Note: the PDK is modified. The flow below ran on IHP SG13G2 with a modified .lib file, in which the cells' delays, pin capacitances and power were randomly rescaled. The results are therefore not those of the original IHP SG13G2. The other PDK files (.lef, .gds, wire RC) are unchanged.

**config.mk**
```make
export PLATFORM = ihp-sg13g2
export DESIGN_NAME = alu_sequencer
export DESIGN_NICKNAME = d
export VERILOG_FILES = /design/src/rtl/alu_sequencer.sv
export SDC_FILE = /design/constraint.sdc
export NUM_CORES = 1
export LEC_CHECK = 0
export BUFFER_PORTS_ARGS = -buffer_cell sg13g2_buf_2
export CAP_MARGIN = 20
export CORE_MARGIN = 20
export CORE_UTILIZATION = 25
export CTS_BUF_LIST = sg13g2_buf_8
export CTS_CLUSTER_SIZE = 5
export DETAILED_ROUTE_END_ITERATION = 16
export GPL_TIMING_DRIVEN = 0
export HOLD_SLACK_MARGIN = 0.12
export LIB_FILES = /design/modified/sg13g2_stdcell_typ_1p20V_25C.lib
export MAX_ROUTING_LAYER = Metal4
export PLACE_DENSITY_LB_ADDON = 0.25
export SYNTH_ARGS = -nofsm -noshare
export SYNTH_HDL_FRONTEND = slang
export SYNTH_SLANG_ARGS = --single-unit
```
**constraint.sdc**
```tcl
create_clock -name clk -period 3.9 [get_ports clk]
set_input_delay 0.585 -clock clk [delete_from_list [all_inputs] [get_ports clk]]
set_output_delay 0.585 -clock clk [all_outputs]
set_load 0.02 [all_outputs]
```
**src/rtl/alu_sequencer.sv**
```systemverilog
// Microcoded control sequencer for an accumulator/adder datapath.
// Optional macro SEQ_OVF_STOP_EN: carry during ADD/SUB ends the repeat early and flags ovf in DONE.
module alu_sequencer (
  input  logic       clk,
  input  logic       rst,
  input  logic       instr_valid,
  input  logic [7:0] instr,
  output logic       instr_ready,
  input  logic       cf,
  output logic       nLa,
  output logic       nLb,
  output logic       Ea,
  output logic       Eu,
  output logic       sub,
  output logic       busy,
  output logic       done,
  output logic       halted,
  output logic       ovf
);

  typedef enum logic [1:0] {IDLE, EXEC, DONE, HALT} state_t;

  localparam logic [2:0] OP_NOP  = 3'b000;
  localparam logic [2:0] OP_LDA  = 3'b001;
  localparam logic [2:0] OP_LDB  = 3'b010;
  localparam logic [2:0] OP_ADD  = 3'b011;
  localparam logic [2:0] OP_SUB  = 3'b100;
  localparam logic [2:0] OP_OUTA = 3'b101;
  localparam logic [2:0] OP_HLT  = 3'b111;

  state_t     state, state_nxt;
  logic [2:0] op;
  logic [4:0] cnt;
  logic       ovf_flag;
  logic       accept;
  logic       op_arith;
  logic       instr_arith;
  logic       ovf_hit;

  assign accept      = (state == IDLE) && instr_valid;
  assign op_arith    = (op == OP_ADD) || (op == OP_SUB);
  assign instr_arith = (instr[7:5] == OP_ADD) || (instr[7:5] == OP_SUB);

`ifdef SEQ_OVF_STOP_EN
  assign ovf_hit = (state == EXEC) && op_arith && cf;
`else
  logic unused_cf;
  assign unused_cf = cf;
  assign ovf_hit   = 1'b0;
`endif

  always_ff @(posedge clk) begin
    if (rst) begin
      state    <= IDLE;
      ovf_flag <= 1'b0;
    end else begin
      state <= state_nxt;
      if (accept)
        ovf_flag <= 1'b0;
      else if (ovf_hit)
        ovf_flag <= 1'b1;
    end
  end

  // Opcode and remaining count; non-arithmetic ops load zero so EXEC lasts one cycle.
  always_ff @(posedge clk) begin
    if (accept) begin
      op  <= instr[7:5];
      cnt <= instr_arith ? instr[4:0] : 5'd0;
    end else if ((state == EXEC) && (cnt != 5'd0)) begin
      cnt <= cnt - 5'd1;
    end
  end

  always_comb begin
    state_nxt = state;
    case (state)
      IDLE: if (instr_valid) state_nxt = (instr[7:5] == OP_HLT) ? HALT : EXEC;
      EXEC: if ((cnt == 5'd0) || ovf_hit) state_nxt = DONE;
      DONE: state_nxt = IDLE;
      HALT: state_nxt = HALT;
      default: state_nxt = IDLE;
    endcase
  end

  always_comb begin
    nLa = 1'b1;
    nLb = 1'b1;
    Ea  = 1'b0;
    Eu  = 1'b0;
    sub = 1'b0;
    if (state == EXEC) begin
      case (op)
        OP_LDA:  nLa = 1'b0;
        OP_LDB:  nLb = 1'b0;
        OP_ADD:  begin Eu = 1'b1; nLa = 1'b0; end
        OP_SUB:  begin Eu = 1'b1; nLa = 1'b0; sub = 1'b1; end
        OP_OUTA: Ea = 1'b1;
        OP_NOP:  ;
        default: ;
      endcase
    end
  end

  assign instr_ready = (state == IDLE);
  assign busy        = (state == EXEC) || (state == DONE);
  assign done        = (state == DONE);
  assign halted      = (state == HALT);
  assign ovf         = (state == DONE) && ovf_flag;

endmodule

```
**ihp-sg13g2_excerpts/config.mk**
```make
# Some lines of ihp-sg13g2/config.mk
# The design's config.mk overrides what is set with ?=.
export DONT_USE_CELLS += \
sg13g2_lgcp_1 \
sg13g2_sighold \
sg13g2_slgcp_1 \
sg13g2_dfrbp_2
export CORE_MARGIN ?= 17.5
export PLACE_DENSITY ?= 0.65
export MIN_ROUTING_LAYER    ?= Metal2
export MAX_ROUTING_LAYER    ?= Metal5
```
**ihp-sg13g2_excerpts/tech.lef**
```lef
# Some lines of ihp-sg13g2/lef/sg13g2_tech.lef
LAYER Metal2
  TYPE ROUTING ;
  DIRECTION VERTICAL ;
  PITCH 0.48 ;
  WIDTH 0.20 ;
END Metal2
LAYER Metal3
  TYPE ROUTING ;
  DIRECTION HORIZONTAL ;
  PITCH 0.42 ;
  WIDTH 0.20 ;
END Metal3
LAYER Metal4
  TYPE ROUTING ;
  DIRECTION VERTICAL ;
  PITCH 0.48 ;
  WIDTH 0.20 ;
END Metal4
LAYER Metal5
  TYPE ROUTING ;
  DIRECTION HORIZONTAL ;
  PITCH 0.42 ;
  WIDTH 0.20 ;
END Metal5
# Some lines of ihp-sg13g2/lef/sg13g2_stdcell.lef
SITE CoreSite
  CLASS CORE ;
  SIZE 0.48 BY 3.78 ;
END CoreSite
```
**ihp-sg13g2_excerpts/setRC.tcl**
```tcl
# Some lines of ihp-sg13g2/setRC.tcl
# Resistance in kohm and capacitance in pF, per um of wire. Final timing uses extracted values instead.
set_layer_rc -layer Metal2 -resistance 2.53519E-03 -capacitance 1.69121E-04
set_layer_rc -layer Metal3 -resistance 1.54329E-03 -capacitance 1.82832E-04
set_layer_rc -layer Metal4 -resistance 6.31424E-04 -capacitance 1.66454E-04
set_layer_rc -layer Metal5 -resistance 6.84051E-04 -capacitance 8.57431E-05
set_wire_rc -signal -resistance 2.07259E-03 -capacitance 1.73072E-04
set_wire_rc -clock -resistance 2.48603E-03 -capacitance 1.44812E-04
```
**ihp-sg13g2_excerpts/modified/cells.lib**
```liberty
/* Modified .lib (not the original IHP SG13G2 values) */
/* Excerpt of the modified library that the flow read. Cells: for some kinds of gate, the type with
   the most instances after synthesis. It also covers part of the worst setup path after synthesis.
   Some of that path's arcs have their delay table, with only the index points near the path's slews
   and loads. Further tables are examples, with their first few index points only. Other cells,
   attributes and tables are omitted. */
/* /design/modified/sg13g2_stdcell_typ_1p20V_25C.lib (modified) */
library (sg13g2_stdcell_typ_1p20V_25C) {
  delay_model : table_lookup;
  capacitive_load_unit (1,pf);
  leakage_power_unit : "1pW";
  time_unit : "1ns";
  voltage_unit : "1V";
  nom_voltage : 1.2;
  power_lut_template (POWER_7x7ds1) {
    variable_1 : input_transition_time;
    variable_2 : total_output_net_capacitance;
  }
  lu_table_template (TIMING_DELAY_7x7ds1) {
    variable_1 : input_net_transition;
    variable_2 : total_output_net_capacitance;
  }
  power_lut_template (passive_POWER_7x1ds1) {
    variable_1 : input_transition_time;
  }
  cell (sg13g2_a22oi_1) {
    area : 10.8486;
    cell_leakage_power : 161.083;
    pin (Y) {
      direction : "output";
      function : "!((A1*A2)+(B1*B2))";
      max_capacitance : 0.3;
      timing () {
        related_pin : "A1";
        timing_sense : negative_unate;
        timing_type : combinational;
        cell_rise (TIMING_DELAY_7x7ds1) {
          index_1 ("0.0186, 0.0966");
          index_2 ("0.001, 0.0234");
          values ( \
            "0.0757054, 0.25977", \
            "0.114839, 0.306398" \
          );
        }
      }
    }
    pin (A1) {
      direction : "input";
      capacitance : 0.00375537;
    }
    pin (A2) {
      direction : "input";
      capacitance : 0.00374578;
    }
    pin (B1) {
      direction : "input";
      capacitance : 0.00367582;
    }
    pin (B2) {
      direction : "input";
      capacitance : 0.00364862;
    }
  }
  cell (sg13g2_and2_1) {
    area : 9.072;
    cell_leakage_power : 216.048;
    pin (X) {
      direction : "output";
      function : "(A*B)";
      max_capacitance : 0.3;
      timing () {
        related_pin : "A";
        timing_sense : positive_unate;
        timing_type : combinational;
        cell_rise (TIMING_DELAY_7x7ds1) {
          index_1 ("0.0186, 0.0966");
          index_2 ("0.001, 0.0234");
          values ( \
            "0.0716013, 0.145889", \
            "0.106366, 0.181705" \
          );
        }
      }
    }
    pin (A) {
      direction : "input";
      capacitance : 0.0032799;
    }
    pin (B) {
      direction : "input";
      capacitance : 0.00327159;
    }
  }
  cell (sg13g2_buf_1) {
    area : 7.2576;
    cell_leakage_power : 94.8726;
    pin (X) {
      direction : "output";
      function : "A";
      max_capacitance : 0.3;
      timing () {
        related_pin : "A";
        timing_sense : positive_unate;
        timing_type : combinational;
        cell_rise (TIMING_DELAY_7x7ds1) {
          index_1 ("0.0186, 0.0966, 0.174");
          index_2 ("0.001, 0.0234");
          values ( \
            "0.0621261, 0.144144", \
            "0.103718, 0.186535", \
            "0.129735, 0.213474" \
          );
        }
      }
    }
    pin (A) {
      direction : "input";
      capacitance : 0.00325928;
    }
  }
  cell (sg13g2_dfrbpq_1) {
    area : 48.9888;
    cell_leakage_power : 592.199;
    pin (Q) {
      direction : "output";
      function : "IQ";
      max_capacitance : 0.3;
      timing () {
        related_pin : "CLK";
        timing_sense : non_unate;
        timing_type : rising_edge;
        cell_rise (TIMING_DELAY_7x7ds1) {
          index_1 ("0.0186, 0.0966, 0.174");
          index_2 ("0.0234, 0.039");
          values ( \
            "0.323472, 0.386713", \
            "0.379165, 0.442576", \
            "0.416465, 0.47986" \
          );
        }
      }
    }
    pin (CLK) {
      direction : "input";
      capacitance : 0.00310204;
      internal_power () {
        rise_power (passive_POWER_7x1ds1) {
          index_1 ("0.0186, 0.0966, 0.174");
          values ( \
            "0.0123724, 0.0119398, 0.0119693" \
          );
        }
      }
    }
    pin (D) {
      direction : "input";
      capacitance : 0.00158997;
    }
    pin (RESET_B) {
      direction : "input";
      capacitance : 0.00569706;
    }
    ff (IQ,IQN) {
      clear : "RESET_B'";
      clocked_on : "CLK";
      next_state : "D";
    }
  }
  cell (sg13g2_inv_1) {
    area : 5.4432;
    cell_leakage_power : 104.585;
    pin (Y) {
      direction : "output";
      function : "!(A)";
      max_capacitance : 0.3;
      timing () {
        related_pin : "A";
        timing_sense : negative_unate;
        timing_type : combinational;
        cell_rise (TIMING_DELAY_7x7ds1) {
          index_1 ("0.0186, 0.0966, 0.174");
          index_2 ("0.001, 0.0234, 0.039");
          values ( \
            "0.0164518, 0.0679175, 0.10251", \
            "0.0318667, 0.101903, 0.137874", \
            "0.0395674, 0.128824, 0.16899" \
          );
        }
      }
    }
    pin (A) {
      direction : "input";
      capacitance : 0.00289612;
    }
  }
  cell (sg13g2_mux2_2) {
    area : 19.9584;
    cell_leakage_power : 265.991;
    pin (X) {
      direction : "output";
      function : "(!S*A0)+(S*A1)";
      max_capacitance : 0.6;
      timing () {
        related_pin : "A0";
        timing_sense : positive_unate;
        timing_type : combinational;
        cell_rise (TIMING_DELAY_7x7ds1) {
          index_1 ("0.0186, 0.0966");
          index_2 ("0.001, 0.0468");
          values ( \
            "0.116115, 0.216413", \
            "0.164719, 0.265594" \
          );
        }
      }
    }
    pin (A0) {
      direction : "input";
      capacitance : 0.00382547;
    }
    pin (A1) {
      direction : "input";
      capacitance : 0.00396787;
    }
    pin (S) {
      direction : "input";
      capacitance : 0.00695821;
    }
  }
  cell (sg13g2_nand2_1) {
    area : 7.2576;
    cell_leakage_power : 72.3086;
    pin (Y) {
      direction : "output";
      function : "!(A*B)";
      max_capacitance : 0.3;
      timing () {
        related_pin : "B";
        timing_sense : negative_unate;
        timing_type : combinational;
        cell_fall (TIMING_DELAY_7x7ds1) {
          index_1 ("0.174, 0.3294, 0.6408");
          index_2 ("0.001, 0.0234, 0.039");
          values ( \
            "0.0828477, 0.219922, 0.295682", \
            "0.103413, 0.277296, 0.362537", \
            "0.130732, 0.36657, 0.471572" \
          );
        }
      }
      internal_power () {
        related_pin : "B";
        rise_power (POWER_7x7ds1) {
          index_1 ("0.0186, 0.0966");
          index_2 ("0.001, 0.0234, 0.039");
          values ( \
            "0.00130434, 0.001403, 0.00138649", \
            "0.00120234, 0.00131197, 0.00131545" \
          );
        }
      }
    }
    pin (A) {
      direction : "input";
      capacitance : 0.0041846;
    }
    pin (B) {
      direction : "input";
      capacitance : 0.00431827;
    }
  }
  cell (sg13g2_nor2_1) {
    area : 7.2576;
    cell_leakage_power : 82.9235;
    pin (Y) {
      direction : "output";
      function : "!(A+B)";
      max_capacitance : 0.3;
      timing () {
        related_pin : "B";
        timing_sense : negative_unate;
        timing_type : combinational;
        cell_rise (TIMING_DELAY_7x7ds1) {
          index_1 ("0.0186, 0.0966");
          index_2 ("0.001, 0.0234, 0.039");
          values ( \
            "0.0446591, 0.211534, 0.325051", \
            "0.0734811, 0.256017, 0.36966" \
          );
        }
        cell_fall (TIMING_DELAY_7x7ds1) {
          index_1 ("0.3294, 0.6408, 1.263");
          index_2 ("0.001, 0.0234");
          values ( \
            "0.0867752, 0.259004", \
            "0.110028, 0.353789", \
            "0.137365, 0.484352" \
          );
        }
      }
      internal_power () {
        related_pin : "B";
        rise_power (POWER_7x7ds1) {
          index_1 ("0.0186, 0.0966");
          index_2 ("0.001, 0.0234, 0.039");
          values ( \
            "0.00223291, 0.00265055, 0.00265306", \
            "0.00214952, 0.00239736, 0.00243286" \
          );
        }
      }
    }
    pin (A) {
      direction : "input";
      capacitance : 0.00352719;
    }
    pin (B) {
      direction : "input";
      capacitance : 0.00338611;
    }
  }
  cell (sg13g2_nor3_1) {
    area : 9.072;
    pin (Y) {
      direction : "output";
      function : "!(A+B+C)";
      max_capacitance : 0.3;
      timing () {
        related_pin : "B";
        timing_sense : negative_unate;
        timing_type : combinational;
        cell_rise (TIMING_DELAY_7x7ds1) {
          index_1 ("0.0186, 0.0966");
          index_2 ("0.001, 0.0234, 0.039");
          values ( \
            "0.0898743, 0.340408, 0.512731", \
            "0.121568, 0.376606, 0.549393" \
          );
        }
      }
    }
    pin (A) {
      direction : "input";
      capacitance : 0.00349274;
    }
    pin (B) {
      direction : "input";
      capacitance : 0.00350582;
    }
    pin (C) {
      direction : "input";
      capacitance : 0.00336256;
    }
  }
  cell (sg13g2_o21ai_1) {
    area : 9.072;
    cell_leakage_power : 116.509;
    pin (Y) {
      direction : "output";
      function : "!((A1+A2)*B1)";
      max_capacitance : 0.3;
      timing () {
        related_pin : "A1";
        timing_sense : negative_unate;
        timing_type : combinational;
        cell_rise (TIMING_DELAY_7x7ds1) {
          index_1 ("0.0186, 0.0966");
          index_2 ("0.001, 0.0234");
          values ( \
            "0.0695152, 0.232572", \
            "0.0991622, 0.266273" \
          );
        }
      }
    }
    pin (A1) {
      direction : "input";
      capacitance : 0.00418072;
    }
    pin (A2) {
      direction : "input";
      capacitance : 0.00414234;
    }
    pin (B1) {
      direction : "input";
      capacitance : 0.00397994;
    }
  }
  cell (sg13g2_or2_1) {
    area : 9.072;
    cell_leakage_power : 108.001;
    pin (X) {
      direction : "output";
      function : "(A+B)";
      max_capacitance : 0.3;
      timing () {
        related_pin : "A";
        timing_sense : positive_unate;
        timing_type : combinational;
        cell_rise (TIMING_DELAY_7x7ds1) {
          index_1 ("0.0186, 0.0966, 0.174");
          index_2 ("0.001, 0.0234");
          values ( \
            "0.0670764, 0.145586", \
            "0.111301, 0.190433", \
            "0.139821, 0.219988" \
          );
        }
      }
    }
    pin (A) {
      direction : "input";
      capacitance : 0.00254281;
    }
    pin (B) {
      direction : "input";
      capacitance : 0.00236603;
    }
  }
  cell (sg13g2_tiehi) {
    area : 7.2576;
    cell_leakage_power : 49.9368;
    pin (L_HI) {
      direction : "output";
      function : "1";
    }
  }
}
```
# results with the modified .lib
==> Cells and area after synthesis, for the excerpt's cell types <==
{ "synth_cells_by_type": {"columns": ["cell_type", "n", "area_um2"], "rows": [
  ["nor2_1", 13, 94.3],
  ["dfrbpq_1", 10, 489.9],
  ["nand2_1", 10, 72.6],
  ["o21ai_1", 7, 63.5],
  ["inv_1", 5, 27.2],
  ["a22oi_1", 4, 43.4],
  ["and2_1", 3, 27.2],
  ["mux2_2", 2, 39.9],
  ["nor3_1", 2, 18.1],
  ["or2_1", 1, 9.1],
  ["buf_1", 1, 7.3],
  ["tiehi", 1, 7.3],
  ["other types (13)", 18, 190.5],
  ["total", 77, 1090.3]
]} }

==> Cell delays on the worst setup path before layout <==
Ideal clock, no wire load.
{ "synth_launch": {"path_kind": "flip-flop to output port", "launch_clock_arrival_ns": 0.0000} }
{ "synth_arcs": {"columns": ["cell_type", "arc", "edges", "input_transition_ns", "load_cap_pF", "arc_delay_ns", "t_out_ns"], "rows": [
  ["dfrbpq_1", "CLK to Q", "rise to rise", 0.0000, 0.0285, 0.3310, 0.3310],
  ["nand2_1", "B to Y", "rise to fall", 0.1806, 0.0070, 0.1211, 0.4520],
  ["nor3_1", "B to Y", "fall to rise", 0.0788, 0.0235, 0.3691, 0.8212],
  ["nor2_1", "B to Y", "rise to fall", 0.4091, 0.0033, 0.1123, 0.9335],
  ["nor2_1", "B to Y", "fall to rise", 0.0944, 0.0200, 0.2271, 1.1606]
]} }
{ "synth_capture": {"arrival_time_ns": 1.1606, "required_ns": 3.3150, "slack_ns": 2.1544} }

# results with the modified .lib
==> flow_metrics.tcl <==
set metrics [dict create \
    dp_hpwl_um 1780 \
    drv_slew 0 \
    clock_skew_ns 0.00208 \
    coreArea_sq_mm 0.00398 \
    period_needed_ns 1.89 \
    crit_fanout 7 \
    regArea_sq_um 490 \
    cts_max_path_buffers 2 \
    synth.avg_cell_area_sq_um 14.2 \
    r2r-start "state[0]" \
    hold_class "reg2reg" \
    cts_resized 0 \
    final_common_cell "buf_2" \
    clock_latency_ns 0.17 \
    crit_required_ns 3.31 \
    ant_nets 0 \
    clock_power_share_pct 22.9 \
    multi_input_area_sq_um 544 \
    nets 122 \
    syn_inst 77 \
    grt_pass1_vias 583 \
    power_frac_comb_pct 22.9 \
    layout.cells.non_filler 108 \
    slew_headroom_pct 90.3 \
    swShare_pct 26.3 \
    min-delay-start "cnt[4]" \
    cellPowerDensity_mw_per_mm2 287 \
    start_util_pct 27.4 \
    post-route-period-util_pct 48.5 \
    htree_num_levels 1 \
    status "complete, no violations" \
    worstMarginPinSlew_ns 0.244 \
    rsz0062_at_grt "false" \
    dp.cells 105 \
    drc 0 \
    power.switching_mw 0.106 \
    via_count 572 \
    post_drt_wl_per_cell_um 19.9 \
    gp_congestion 0.612 \
    cts_tree "built" \
    grt_pass1_wl_um 3510 \
    end_kind "primary output" \
    seq_area_frac_synth_pct 44.9 \
    grt_usage_pct 4.19 \
    numCtsBuffers 3 \
    grt_start_max_net_pins 9 \
    final_util_pct 35.2 \
    cts.hold.buffers_added 0 \
    fp-row-count 16 \
    fmax_mhz 529 \
    path_clk_slew_ns 0.03 \
    antenna_found_initial 0 \
    start_kind "flip-flop" \
    drtIter0Drc 20 \
    port_buffers 19 \
    dieArea_sq_mm 0.0112 \
    yosysUniqueCellTypes 25 \
    drv_fanout 0 \
    drv_cap 0 \
    syn_area_sq_mm 0.00109 \
    yosysWarnings 1 \
    totalPowerFinal_mw 0.402 \
    tapcell.inserted 0 \
    cts.sinks 10 \
    postCtsSetupBuffers 0 \
    routed_wl_um 2150 \
    seq_power_share_pct 54.2 \
    p_leak_nw 146 \
    hold_viol 0 \
    layout_common_cells "buf_2, nor2_1, nand2_1, dfrbpq_1, tiehi" \
    gr-total-overflow 0 \
    crit_path_start "state[0]" \
    vias_per_cell 5.30 \
    n_antenna_cell 0 \
    pin_count 22 \
    arrival_ns 1.31 \
    ys_ff_latch 10 \
    die_w_um 106 \
    final.setup.tns_ns 0 \
    syn_to_final_growth_pct 28.3 \
    n_fill_cell 270 \
    p_int_mw 0.296 \
    final-setup-viol-count 0 \
    dieHeight_um 106 \
    path_class "reg2out" \
    drive_gt1_share_pct 27.8 \
    cts-root-buf "buf_8" \
    ir_drop_mv 1.45 \
    first_pass_iters 4 \
]
==> final cells by class <==
class / count / area share [%]
Multi-Input combinational cell: 58 / 38.9
Sequential cell: 10 / 35.0
Timing Repair Buffer: 19 / 12.3
Tie cell: 11 / 5.71
Clock buffer: 3 / 5.06
Inverter: 6 / 2.46
Buffer: 1 / 0.519
==> power groups by stage <==
stage,logic (mW),clock network [mW],registers (mW)
finish,0.0919,0.0921,0.218
global route,0.103,0.0972,0.221
CTS,0.0923,0.0939,0.218
detailed placement,0.0919,0,0.220
global placement,0.0903,0,0.218
floorplan,0.0683,0,0.215
==> final timing paths <==
check                              end  slack [ns]  cells past startpoint
worst max-delay path                Eu        2.01                      4
worst min-delay path            cnt[4]        0.45                      2
worst max register to register  cnt[1]        2.45                      5
worst min register to register  cnt[4]        0.45                      2
==> per-stage QoR <==
| step | hold slack (ns) | area [sq um] | setup slack, ns |
|---|---|---|---|
| final | 0.449 | 1400 | 2.01 |
| after global routing | 0.479 | 1400 | 1.87 |
| after CTS | 0.454 | 1400 | 1.99 |
| after detailed placement | 0.440 | 1330 | 2.12 |
| after global placement | 0.438 | 1330 | 2.13 |
| after floorplan | 0.412 | 1160 | 2.15 |
==> per-layer routing <==
metal   global-route usage [%]  vias up  routed length [um]
Metal5                       -        -                   0
Metal4                       0        0                   0
Metal3                    5.20        0                1070
Metal2                    7.03      252                1080
Metal1                       -      320                   -
==> critical path, cell delays in order, from the launching register on <==
cell and delay, ns:
dfrbpq_1 0.40, nor2b_2 0.34, nand2_1 0.14, nor2_1 0.11
buf_2 0.15
==> state kept, by name, summed over array words and instances, names as in the netlist <==
name   flops
cnt        5
op         3
state      2
==> Yosys cell counts <==
cell type	instances	area [sq um]
a21oi_1	2	18.1
nand3_1	3	27.2
nor3_1	2	18.1
nor2_2	1	10.9
nor3_2	1	16.3
inv_2	1	7.26
nand4_1	2	21.8
nand2_2	1	10.9
inv_1	5	27.2
and2_1	3	27.2
nand2b_1	1	9.07
or2_1	1	9.07
mux2_2	2	39.9
nand2_1	10	72.6
a221oi_1	1	14.5
a21o_1	1	12.7
a22oi_1	4	43.4
o21ai_1	7	63.5
nor2b_1	1	9.07
buf_1	1	7.26
nor2_1	13	94.3
tiehi	1	7.26
nor2b_2	2	25.4
tielo	1	7.26
dfrbpq_1	10	490
==> logic make-up (layout without fill, tap and decap cells) <==
logic type,Yosys count,in the layout,share of synthesized area [%]
flip-flops,10,10,44.9
multiplexers,2,2,3.66
AND/OR/NAND/NOR,41,41,32.3
AO/OA/AOI/OAI,15,15,14.0
buffers and inverters,7,29,3.83
other,2,11,1.33
(Power assumes the default switching activity.)
